==> src/rtl/bit_serializer.sv <==
// bit_serializer: parallel-to-serial front end for the serial-bit sequence
// detector. A WIDTH-bit word is accepted over a valid/ready handshake and
// shifted out one bit per clock on ser_out. The line then holds IDLE_BIT for
// GAP_CYCLES clocks and spends one IDLE clock before the next word can be
// accepted.
//
// Optional feature: define SER_PARITY_EN to append one even-parity bit
// (PAR state) after the data bits. frame_done then marks the parity bit
// instead of the last data bit.
module bit_serializer #(
   parameter int   WIDTH      = 8,     // bits per word, >= 2
   parameter int   MSB_FIRST  = 1,     // 1: bit WIDTH-1 first, 0: bit 0 first
   parameter int   GAP_CYCLES = 2,     // idle clocks after each frame, 0..255
   parameter logic IDLE_BIT   = 1'b0   // ser_out level while ser_valid=0
) (
   input  logic             clk,
   input  logic             rst,
   input  logic [WIDTH-1:0] data_in,
   input  logic             load_valid,
   output logic             load_ready,
   output logic             ser_out,
   output logic             ser_valid,
   output logic             frame_done,
   output logic             busy
);

   localparam int             CW       = $clog2(WIDTH + 1);
   localparam logic [CW-1:0]  LAST_CNT = CW'(WIDTH);
   localparam logic [CW-1:0]  LAST_M1  = CW'(WIDTH - 1);
   localparam logic [7:0]     GAP_LOAD = 8'(GAP_CYCLES);

`ifdef SER_PARITY_EN
   typedef enum logic [1:0] {S_IDLE, S_SHIFT, S_PAR, S_GAP} state_t;
`else
   typedef enum logic [1:0] {S_IDLE, S_SHIFT, S_GAP} state_t;
`endif

   state_t           state_q, state_d;
   logic [CW-1:0]    cnt_q, cnt_d;        // data bits already placed on ser_out
   logic [WIDTH-1:0] sreg_q, sreg_d;      // remaining bits, next one at the head
   logic [7:0]       gap_q, gap_d;        // gap clocks still to spend
   logic             ser_out_d, ser_valid_d, frame_done_d;
`ifdef SER_PARITY_EN
   logic             par_q, par_d;        // even parity of the captured word
`endif

   // Bit that leaves the word first in the configured order.
   function automatic logic head_bit(input logic [WIDTH-1:0] w);
      return (MSB_FIRST != 0) ? w[WIDTH-1] : w[0];
   endfunction

   // Word with its head bit removed, next bit moved to the head.
   function automatic logic [WIDTH-1:0] drop_head(input logic [WIDTH-1:0] w);
      return (MSB_FIRST != 0) ? (w << 1) : (w >> 1);
   endfunction

   // State that follows the final bit of a frame.
   function automatic state_t after_frame();
      return (GAP_CYCLES > 0) ? S_GAP : S_IDLE;
   endfunction

   // Next-state and next-output logic for the registered outputs.
   always_comb begin
      // NOTE: every signal gets a default before the case so no path leaves it
      // unassigned, which would otherwise infer a latch.
      state_d      = state_q;
      cnt_d        = cnt_q;
      sreg_d       = sreg_q;
      gap_d        = gap_q;
      ser_out_d    = IDLE_BIT;
      ser_valid_d  = 1'b0;
      frame_done_d = 1'b0;
`ifdef SER_PARITY_EN
      par_d        = par_q;
`endif
      case (state_q)
         S_IDLE: begin
            // load_ready is high only here, so load_valid alone marks an accept.
            if (load_valid) begin
               state_d     = S_SHIFT;
               ser_out_d   = head_bit(data_in);
               ser_valid_d = 1'b1;
               sreg_d      = drop_head(data_in);
               cnt_d       = CW'(1);
`ifdef SER_PARITY_EN
               par_d       = ^data_in;
`endif
            end
         end
         S_SHIFT: begin
            if (cnt_q == LAST_CNT) begin
               cnt_d = '0;
`ifdef SER_PARITY_EN
               state_d      = S_PAR;
               ser_out_d    = par_q;
               ser_valid_d  = 1'b1;
               frame_done_d = 1'b1;
`else
               state_d = after_frame();
               gap_d   = GAP_LOAD;
`endif
            end else begin
               ser_out_d   = head_bit(sreg_q);
               ser_valid_d = 1'b1;
               sreg_d      = drop_head(sreg_q);
               cnt_d       = cnt_q + CW'(1);
`ifndef SER_PARITY_EN
               frame_done_d = (cnt_q == LAST_M1);
`endif
            end
         end
`ifdef SER_PARITY_EN
         S_PAR: begin
            state_d = after_frame();
            gap_d   = GAP_LOAD;
         end
`endif
         S_GAP: begin
            if (gap_q <= 8'd1) begin
               state_d = S_IDLE;
               gap_d   = '0;
            end else begin
               gap_d = gap_q - 8'd1;
            end
         end
         default: state_d = S_IDLE;
      endcase
   end

   // State and output registers; reset aborts any frame in progress.
   always_ff @(posedge clk or posedge rst) begin
      // NOTE: sequential state uses non-blocking assignments so every register
      // samples the pre-edge values regardless of statement order.
      if (rst) begin
         // NOTE: the shift register is explicitly cleared so a word cut off by
         // reset can never leak into a later frame.
         state_q    <= S_IDLE;
         cnt_q      <= '0;
         sreg_q     <= '0;
         gap_q      <= '0;
         ser_out    <= IDLE_BIT;
         ser_valid  <= 1'b0;
         frame_done <= 1'b0;
`ifdef SER_PARITY_EN
         par_q      <= 1'b0;
`endif
      end else begin
         state_q    <= state_d;
         cnt_q      <= cnt_d;
         sreg_q     <= sreg_d;
         gap_q      <= gap_d;
         ser_out    <= ser_out_d;
         ser_valid  <= ser_valid_d;
         frame_done <= frame_done_d;
`ifdef SER_PARITY_EN
         par_q      <= par_d;
`endif
      end
   end

   assign load_ready = (state_q == S_IDLE);
   assign busy       = (state_q != S_IDLE);

endmodule

==> config.mk <==
export PLATFORM = asap7
export DESIGN_NAME = bit_serializer
export DESIGN_NICKNAME = d
export VERILOG_FILES = /design/src/rtl/bit_serializer.sv
export SDC_FILE = /design/constraint.sdc
export NUM_CORES = 1
export LEC_CHECK = 0
export CORE_MARGIN = 1
export CORE_UTILIZATION = 45
export CORNER = WC
export CTS_CLUSTER_DIAMETER = 30
export DETAILED_ROUTE_END_ITERATION = 8
export DONT_BUFFER_PORTS = 1
export GPL_TIMING_DRIVEN = 0
export RECOVER_POWER = 100
export REMOVE_ABC_BUFFERS = 1
export SLEW_MARGIN = 20
export SYNTH_ARGS = -nofsm -noshare
export SYNTH_HDL_FRONTEND = slang
export SYNTH_SLANG_ARGS = --single-unit
==> constraint.sdc <==
# times in ps, capacitances in fF
create_clock -name clk -period 430 [get_ports clk]
set_clock_uncertainty 5 [all_clocks]
set_input_delay 21.5 -clock clk [delete_from_list [all_inputs] [get_ports clk]]
set_output_delay 21.5 -clock clk [all_outputs]
set_load 1 [all_outputs]
==> impl_results.md, run 1 <==
- Status: complete, no violations
- RSZ-0062 raised after global routing: no
- Cell with the most instances after synthesis: INVx1
- Initial DRT Pass Iterations: 2
- Post-Syn Instances: 142
- DRT iter0 DRCs: 16
- Detailed-route DRC error count: 0
- CP Capture Type: flip-flop
- LEAKAGE: 228 nW
- Sequential element share of the synthesized area: 46.9%
- CTS HTree Levels: 1
- Die Y: 8.57 µm
- Area leader, netlist: DFFASRHQNx1
- CTS clock-pin slew for the worst setup and hold paths: 66 ps
- M3 wire length: 173 µm
- Hold Path Depth: 4
- Number of routed nets with antenna violations: 0
- Share of layout cells above drive strength 1: 32.8%
- Final #Nets: 207
- Distinct cells, synth: 35
- Area grow syn2layout: 22.3%
- Clock Power Share: 8.8%
- CTS buffer count: 3
- Worst Path Required: 475 ps
- Die X: 8.57 µm
- Crit-path leading delay family: simple AND/OR/NAND/NOR gates
- Vias in the first global route: 1330
- Wire per inst: 1.40 µm
- Total global routing overflow: 0
- Worst slew pin tran: 161 ps
- Yosys reg bits: 24
- Clock Tree Root: BUFx2
- Crit path cell chain: INVx2, OR4x2, NAND2x2, AO32x1, BUFx2
- Total clock sinks: 24
- M4 WL: 24 µm
- Clock latency on the worst-skew pair: 74 ps
- Worst r2r dst: sreg_q[1]
- Main synth FF type: DFFASRHQNx1
- Crit-path max FO: 9
- Total GRT Usage: 6.08%
- CORE AREA: 42.3 µm²
- Via Count: 1408
- Vias/cell: 5.79
- Final Cycle Share: 95.5%
- Multi-input logic area: 7.98 µm²
- R2R depth: 5
- Crit Path Class: reg -> reg
- # diodes: 0
- Fmax: 2.44 GHz
- WL M2: 131 µm
- Largest cells by area after synthesis: DFFASRHQNx1 (47%), INVx1 (6.8%), AO21x1 (6.3%)
- Hpwl dp: 232 µm
- Largest net degree at the start of global routing: 17
- Top cells by count, synth: INVx1 (30), DFFASRHQNx1 (24), AO21x1 (14), AND3x1 (11), OA21x2 (11)
- Async SR Flop Fraction: 100%
- R2r startpoint: cnt_q[0]
- Critical Path AT: 455 ps
- Total internal power: 0.000156 W
- Clock Tree Buf Depth: 2
- CTS tree: built
- Worst Path Buf+Inv: 2
- First-pass GRT wire length: 590 µm
- Initial core utilization: 45.8%
- Die area: 73.4 µm²
- FF/Latch Area: 9.10 µm²
- Slowest stage delay, CP: 124 ps
- Endpoints failing setup: 0
- Critical path's slowest cell: DFFASRHQNx1
- Mean Syn Cell Area: 0.137 µm²
- Fill count: 260
- Share of the synthesized area in the top cell type: 46.9%
- Final hold vios: 0
- Synth warn: 1
- GP Congestion: 0.488
- Peak VDD IR: 2.28 mV
- Hold Path Sink: sreg_q[2]
- Setup_tns: 0 ps
- R2R Setup Slk: 19 ps
- Comb pwr share: 56.5%
- Max Slew Vio Count: 0
- IO buf count: 0
- Routed WL: 339 µm
- Switching fraction of total power: 38.8%
- Net Switching: 0.0000991 W
- Worst slew margin: 49.6%
- Post-layout minimum cycle time: 411 ps
- Total power: 0.000256 W
- Row count: 24
- Synthesized area: 19.4 µm²
- CP Launch Type: flip-flop
- # IOs: 16
- Hold slack: 6.69 ps
- Maxcap violations: 0
- Worst hold path startpoint: data_in[1]
- Seq pwr share: 34.7%
- Worst min-delay path class: in -> reg
- Power per standard cell area: 10800 nW/µm²
per-stage QoR:
| step | util (%) | setup WS [ps] | area (µm²) | cells |
|---|---|---|---|---|
| 2_1_floorplan | - | 47.7 | 19.6 | 157 |
| 3_3_place_gp | 49.7 | 15.4 | 21.0 | 205 |
| 3_5_place_dp | 50.2 | 13.1 | 21.2 | 206 |
| 4_1_cts | 54.8 | 4.01 | 23.2 | 233 |
| 5_1_grt | 56.1 | 5.18 | 23.7 | 243 |
| 6_report | 56.1 | 19.5 | 23.7 | 243 |
flip-flops by register name (all words and copies together) (netlist names):
name / flops
gap_q: 8
cnt_q: 4
sreg_q: 7
frame_done: 1
state_q: 2
ser_out: 1
ser_valid: 1
worst register-to-register path, delay by kind of cell, from the launching register on:
family                 cells  stage delay (ps)
AO/OA/AOI/OAI              1               50
buffers and inverters      2               69
flip-flops                 1              124
AND/OR/NAND/NOR            2              141
cells in the final DEF, fill, tap and decap left out, drive strengths merged, types with 2 or more instances in the layout:
cell,count
AND3,11
AND4,3
AO21,14
AO22,4
AO32,2
BUF,37
DFFASRHQN,24
INV,33
NAND2,8
OA21,11
OA211,2
OAI21,4
OR2,2
OR3,4
OR5,2
TIEHI,24
layer usage:
layer  GRT usage, %  vias to the layer above  part of all wire [%]
M4             1.48                       11                   7.1
M2             13.8                      773                    39
M1                -                      559                     -
M6                0                        0                     0
M7                0                        -                     0
M5             2.13                        0                   2.9
M3             12.2                       65                    51
final cells by class:
class	instances	share of cell area, %
Inverter	32	6.08
Tap cell	48	5.90
Clock buffer	3	0.921
Clock inverter	1	0.307
Timing Repair Buffer	34	10.4
Multi-Input combinational cell	77	33.6
Sequential cell	24	38.3
Tie cell	24	4.42
cells by family after synthesis:
kind of cell | after synthesis | synth area share, %
AOI/OAI and AO/OA | 43 | 24.2
buffers and inverters | 40 | 11.5
and+or+nand+nor | 34 | 17.2
DFF | 24 | 46.9
other | 1 | 0.225
power groups by stage:
stage | Combinational (W) | Clock, W | Sequential, W
6_report | 0.000144 | 0.0000225 | 0.0000886
5_1_grt | 0.000152 | 0.0000244 | 0.0000903
4_1_cts | 0.000135 | 0.0000235 | 0.0000932
3_5_place_dp | 0.000122 | 0 | 0.0000947
3_3_place_gp | 0.000120 | 0 | 0.0000947
2_1_floorplan | 0.000111 | 0 | 0.0000920
repair_timing:
item,CTS,global route
endpoints found under the hold margin,32,1
setup buffers,0,9
hold buffers,23,1
resized for setup,0,0
endpoints found under the setup margin,0,8
worst max path at each step:
stage / cells after the start / to / from
after floorplan: 4 / gap_q[4] / state_q[1]
after global placement: 4 / gap_q[2] / state_q[1]
after detailed placement: 4 / gap_q[2] / state_q[1]
after CTS: 4 / gap_q[4] / state_q[1]
after global routing: 5 / sreg_q[1] / cnt_q[0]
final: 5 / sreg_q[1] / cnt_q[0]
Power figures use the tool's default switching activity.
==> run 2, diff against run 1 <==
--- a/config.mk
+++ b/config.mk
@@ -8,13 +8,14 @@
 export CORE_MARGIN = 1
 export CORE_UTILIZATION = 45
 export CORNER = WC
+export CTS_BUF_LIST = BUFx8_ASAP7_75t_R
 export CTS_CLUSTER_DIAMETER = 30
+export CTS_CLUSTER_SIZE = 24
 export DETAILED_ROUTE_END_ITERATION = 8
 export DONT_BUFFER_PORTS = 1
 export GPL_TIMING_DRIVEN = 0
 export RECOVER_POWER = 100
 export REMOVE_ABC_BUFFERS = 1
-export SLEW_MARGIN = 20
 export SYNTH_ARGS = -nofsm -noshare
 export SYNTH_HDL_FRONTEND = slang
 export SYNTH_SLANG_ARGS = --single-unit
==> impl_results.md, run 2 (synthesized netlist as in run 1, its figures left out) <==
- Pre-CTS setup slack: 13.9 ps (+0.879 ps)
- Worst slew pin tran: 158 ps (-3.63 ps)
- Max reg flops: 8 (unchanged)
- Final hold vios: 0 (unchanged)
- Endpoints failing setup: 0 (unchanged)
- Power per standard cell area: 11100 nW/µm² (+3.2%)
- Hold Path Depth: 3 (-1)
- # IOs: 16 (unchanged)
- # diodes: 0 (unchanged)
- Worst hold path startpoint: data_in[4]
- Share of layout cells above drive strength 1: 27.6% (-5.2 points)
- DRT iter0 DRCs: 41 (+25)
- Hpwl dp: 235 µm (+1.3%)
- First-pass GRT wire length: 568 µm (-3.7%)
- Vias/cell: 5.99 (+3.4%)
- LEAKAGE: 220 nW (-3.4%)
- R2R Setup Slk: 16 ps (-4 ps)
- Total clock sinks: 24 (unchanged)
- Fmax: 2.42 GHz (-0.85%)
- Worst Slack Setup Final: 16.0 ps (-3.50 ps)
- Regs by FF count: gap_q: 8 flops, sreg_q: 7 flops, cnt_q: 4 flops
- Number of routed nets with antenna violations: 0 (unchanged)
- CTS clock-pin slew for the worst setup and hold paths: 28 ps (-38 ps)
- Die X: 8.57 µm (unchanged)
- CP Capture Type: flip-flop
- CTS HTree Levels: 1 (unchanged)
- Largest net degree at the start of global routing: 15 (-2)
- Most frequent cells in the layout: INVx1 (30), DFFASRHQNx1 (24), TIEHIx1 (24)
- Crit Path Class: reg -> reg
- Total global routing overflow: 0 (unchanged)
- Crit-path max FO: 11 (+2)
- Wire per inst: 1.44 µm (+3.0%)
- Maxcap violations: 0 (unchanged)
- R2r startpoint: state_q[0]
- Final Cycle Share: 96.3% (+0.81 points)
- CORE AREA: 42.3 µm² (unchanged)
- Worst r2r dst: sreg_q[1]
- R2R depth: 5 (unchanged)
- Via Count: 1372 (-2.6%)
- Vias in the first global route: 1286 (-3.3%)
- Peak VDD IR: 2.07 mV (-9.1%)
- Die area: 73.4 µm² (unchanged)
- Detailed-route DRC error count: 0 (unchanged)
- Worst min-delay path class: in -> reg
- Clock latency on the worst-skew pair: 66 ps (-9 ps)
- CTS tree: built
- Commonest non-fill, non-tap cell in the layout: INVx1
- Hold Path Sink: sreg_q[5]
- Total GRT Usage: 5.84% (-0.24 points)
- Status: complete, no violations
- Clock Tree Root: BUFx8
- Die Y: 8.57 µm (unchanged)
- IO buf count: 0 (unchanged)
- Initial core utilization: 45.8% (unchanged)
- CTS buffer count: 3 (unchanged)
- CP Launch Type: flip-flop
- Initial DRT Pass Iterations: 3 (+1)
- Clock Tree Buf Depth: 2 (unchanged)
- Area grow syn2layout: 19.0%
- Max Slew Vio Count: 0 (unchanged)
- Top reg by flops: gap_q
- Critical Path AT: 447 ps (-8 ps)
- Routed WL: 329 µm (-2.9%)
- GP Congestion: 0.488 (unchanged)
- Final #Nets: 193 (-6.8%)
- Worst Path Required: 463 ps (-12 ps)
- Post-layout minimum cycle time: 414 ps (+3.50 ps)
- Core Util, Final: 54.5% (-1.5 points)
- Row count: 24 (unchanged)
- Worst slew margin: 50.7% (+1.1 points)
## run 2: power by group
| part | internal (W) | switching [W] | leakage (nW) |
|---|---|---|---|
| Sequential | 0.0000733 | 0.0000195 | 51.9 |
| Combinational | 0.0000673 | 0.0000605 | 157 |
| Clock | 0.0000194 | 0.0000164 | 11.0 |
| Total | 0.000160 | 0.0000964 | 220 |
## run 2: worst max-delay path, cell delays in order, from the launching register on
cell and delay, ps:
DFFASRHQNx1 136, INVx3 47, OA21x2 70, NAND2x2 50, AO32x1 49, BUFx2 28
## run 2: what timing repair did
action | CTS | global route
gates resized for setup | 0 | 0
hold buffers | 14 | 0
setup buffers | 0 | 4
hold endpoints to repair | 16 | 0
endpoints found under the setup margin | 0 | 2
## run 2: per-layer routing
layer,wire length [µm],GRT usage [%]
M2,132,13.7
M3,160,11.4
M4,23,1.26
M5,11,2.13
M6,0,0
M7,0,0
## run 2: through the flow
| step | setup TNS [ps] | instances | total power, W | cell area (µm²) | hold WS, ps |
|---|---|---|---|---|---|
| global placement | 0 | 205 | 0.000214 | 21.0 | 31.7 |
| CTS | 0 | 225 | 0.000257 | 22.9 | 10.7 |
| global route | -0.268 | 229 | 0.000268 | 23.1 | 11.5 |
| floorplan | 0 | 157 | 0.000203 | 19.6 | 30.4 |
| finish | 0 | 229 | 0.000257 | 23.1 | 10.7 |
| detailed placement | 0 | 207 | 0.000217 | 21.3 | 26.9 |
## run 2: layout make-up
cell class / count / area, µm²
Clock buffer: 3 / 0.525
Clock inverter: 1 / 0.0729
Fill cell: 249 / 19.2
Inverter: 32 / 1.44
Multi-Input combinational cell: 77 / 8.03
Sequential cell: 24 / 9.10
Tap cell: 48 / 1.40
Tie cell: 24 / 1.05
Timing Repair Buffer: 20 / 1.47
## run 2: how the worst max path moves through the flow
stage | slack [ps] | from | to
after floorplan | 48 | state_q[1] | gap_q[4]
after detailed placement | 14 | state_q[1] | gap_q[2]
after global placement | 15 | state_q[1] | gap_q[2]
after CTS | 11 | state_q[1] | gap_q[4]
final | 16 | state_q[0] | sreg_q[1]
after global routing | -0.3 | state_q[0] | sreg_q[1]
==> run 3, diff against run 2 <==
--- a/config.mk
+++ b/config.mk
@@ -14,6 +14,7 @@
 export DETAILED_ROUTE_END_ITERATION = 8
 export DONT_BUFFER_PORTS = 1
 export GPL_TIMING_DRIVEN = 0
+export PLACE_DENSITY = 0.59
 export RECOVER_POWER = 100
 export REMOVE_ABC_BUFFERS = 1
 export SYNTH_ARGS = -nofsm -noshare
==> impl_results.md, run 3 (synthesized netlist as in run 1, its figures left out) <==
- Power per standard cell area: 11100 nW/µm² (-0.19%)
- Post-layout minimum cycle time: 415 ps (+1.27 ps)
- Hpwl dp: 237 µm (+0.98%)
- Total GRT Usage: 6.17% (+0.34 points)
- Endpoints failing setup: 0 (unchanged)
- Max reg flops: 8 (unchanged)
- CORE AREA: 42.3 µm² (unchanged)
- GP Congestion: 0.491 (+0.63%)
- Top reg by flops: gap_q
- Row count: 24 (unchanged)
- Vias/cell: 5.88 (-1.9%)
- Violated checks: negative hold slack
- Maxcap violations: 0 (unchanged)
- Placed insts: 207 (unchanged)
- Most frequent cells in the layout: INVx1 (30), DFFASRHQNx1 (24), TIEHIx1 (24)
- # diodes: 0 (unchanged)
- Initial core utilization: 45.8% (unchanged)
- Setup_tns: 0 ps (unchanged)
- Share of layout cells above drive strength 1: 26.4% (-1.2 points)
- Crit-path max FO: 9 (-2)
- Post-CTS sizing: 0 (unchanged)
- Fmax: 2.41 GHz (-0.31%)
- Crit Path Class: reg -> reg
- IO buf count: 0 (unchanged)
- LEAKAGE: 214 nW (-2.8%)
- Final hold vios: 5 (+5)
- Status: finished, violations left
- Total clock sinks: 24 (unchanged)
- M4 WL: 23 µm (unchanged)
- Peak VDD IR: 2.75 mV (+33%)
- FF/Latch Area: 9.10 µm² (unchanged)
- Clock Tree Root: BUFx8
- # IOs: 16 (unchanged)
- Critical Path AT: 445 ps (-2 ps)
- CP Launch Type: flip-flop
- Final #Nets: 191 (-1.0%)
- Area grow syn2layout: 17.5%
- Vias in the first global route: 1349 (+4.9%)
- Final Cycle Share: 96.6% (+0.30 points)
- RSZ-0062 raised after global routing: no
- CTS buffer count: 3 (unchanged)
- Number of routed nets with antenna violations: 0 (unchanged)
- First-pass GRT wire length: 599 µm (+5.5%)
- Total global routing overflow: 0 (unchanged)
- Regs by FF count: gap_q: 8 flops, sreg_q: 7 flops, cnt_q: 4 flops
- Hold slack: -0.813 ps (-11.5 ps)
- CTS HTree Levels: 1 (unchanged)
- Die Y: 8.57 µm (unchanged)
- WL M2: 141 µm (+6.8%)
- Multi-input logic area: 7.98 µm² (-0.73%)
- Die area: 73.4 µm² (unchanged)
- Via Count: 1328 (-3.2%)
- Max Slew Vio Count: 0 (unchanged)
- Initial DRT Pass Iterations: 2 (-1)
- Detailed-route DRC error count: 0 (unchanged)
- CTS tree: built
- Wire per inst: 1.49 µm (+3.5%)
- Largest net degree at the start of global routing: 13 (-2)
- CTS clock-pin slew for the worst setup and hold paths: 24 ps (-4 ps)
- Commonest non-fill, non-tap cell in the layout: INVx1
- Layout Cells excl Fill: 226 (-1.3%)
- Worst slew pin tran: 164 ps (+6.54 ps)
- Die X: 8.57 µm (unchanged)
- Routed WL: 336 µm (+2.1%)
- Clock latency on the worst-skew pair: 64 ps (about the same)
- Fill count: 222 (-11%)
- DRT iter0 DRCs: 10 (-76%)
- CP Capture Type: flip-flop
- M3 wire length: 163 µm (+1.9%)
- Worst slew margin: 48.7% (-2.0 points)
- Worst min-delay path class: in -> async
- Clock Tree Buf Depth: 2 (unchanged)
- Worst Path Required: 460 ps (-3 ps)
-- run 3: routing by layer --
metal / GRT usage (%) / part of all wire (%) / up-vias
M4: 1.54 / 6.8 / 11
M1: - / - / 526
M6: 0 / 0 / 0
M7: 0 / 0 / -
M5: 1.72 / 2.4 / 0
M3: 12.2 / 49 / 64
M2: 14.5 / 42 / 727
-- run 3: worst paths after layout --
path	from	to	slack (ps)	depth (start not counted)
setup / recovery	cnt_q[1]	sreg_q[1]	15	5
hold / removal	rst	frame_done	-0.8	3
setup reg to reg	cnt_q[1]	sreg_q[1]	15	5
hold reg to reg	sreg_q[2]	sreg_q[2]	79	1
max in group asynchronous	rst	sreg_q[2]	391	3
min in group clk	data_in[0]	sreg_q[1]	14	3
-- run 3: report_power, final --
part / switching, W / total, W / internal, W
sequential: 0.0000199 / 0.0000933 / 0.0000734
clock: 0.0000150 / 0.0000336 / 0.0000186
combinational: 0.0000598 / 0.000126 / 0.0000661
-- run 3: final cells by class --
type	count	area share, %
Clock buffer	3	2.30
Tap cell	48	6.14
Multi-Input combinational cell	77	35.0
Tie cell	24	4.60
Timing Repair Buffer	18	5.75
Inverter	32	6.33
Sequential cell	24	39.9
-- run 3: critical path: stages (launching register included) --
cell and delay (ps):
DFFASRHQNx1 127, NAND2x2 33, OR4x2 97, NAND2x2 46, AO32x1 49, BUFx2 27
-- run 3: repair_timing --
action	CTS	global route
endpoints found under the setup margin	0	1
hold buffers	13	0
endpoints found under the hold margin	14	0
setup buffers	0	3
-- run 3: stage by stage --
stage	setup slack, ps	hold slack [ps]	utilization (%)	power [W]	instance area [µm²]
3_5_place_dp	12.8	25.2	50.3	0.000217	21.3
4_1_cts	12.0	2.81	53.8	0.000255	22.8
2_1_floorplan	47.7	30.4	-	0.000203	19.6
6_report	14.7	-0.813	53.9	0.000253	22.8
5_1_grt	0.404	5.26	53.9	0.000265	22.8
3_3_place_gp	15.6	31.8	49.7	0.000215	21.0
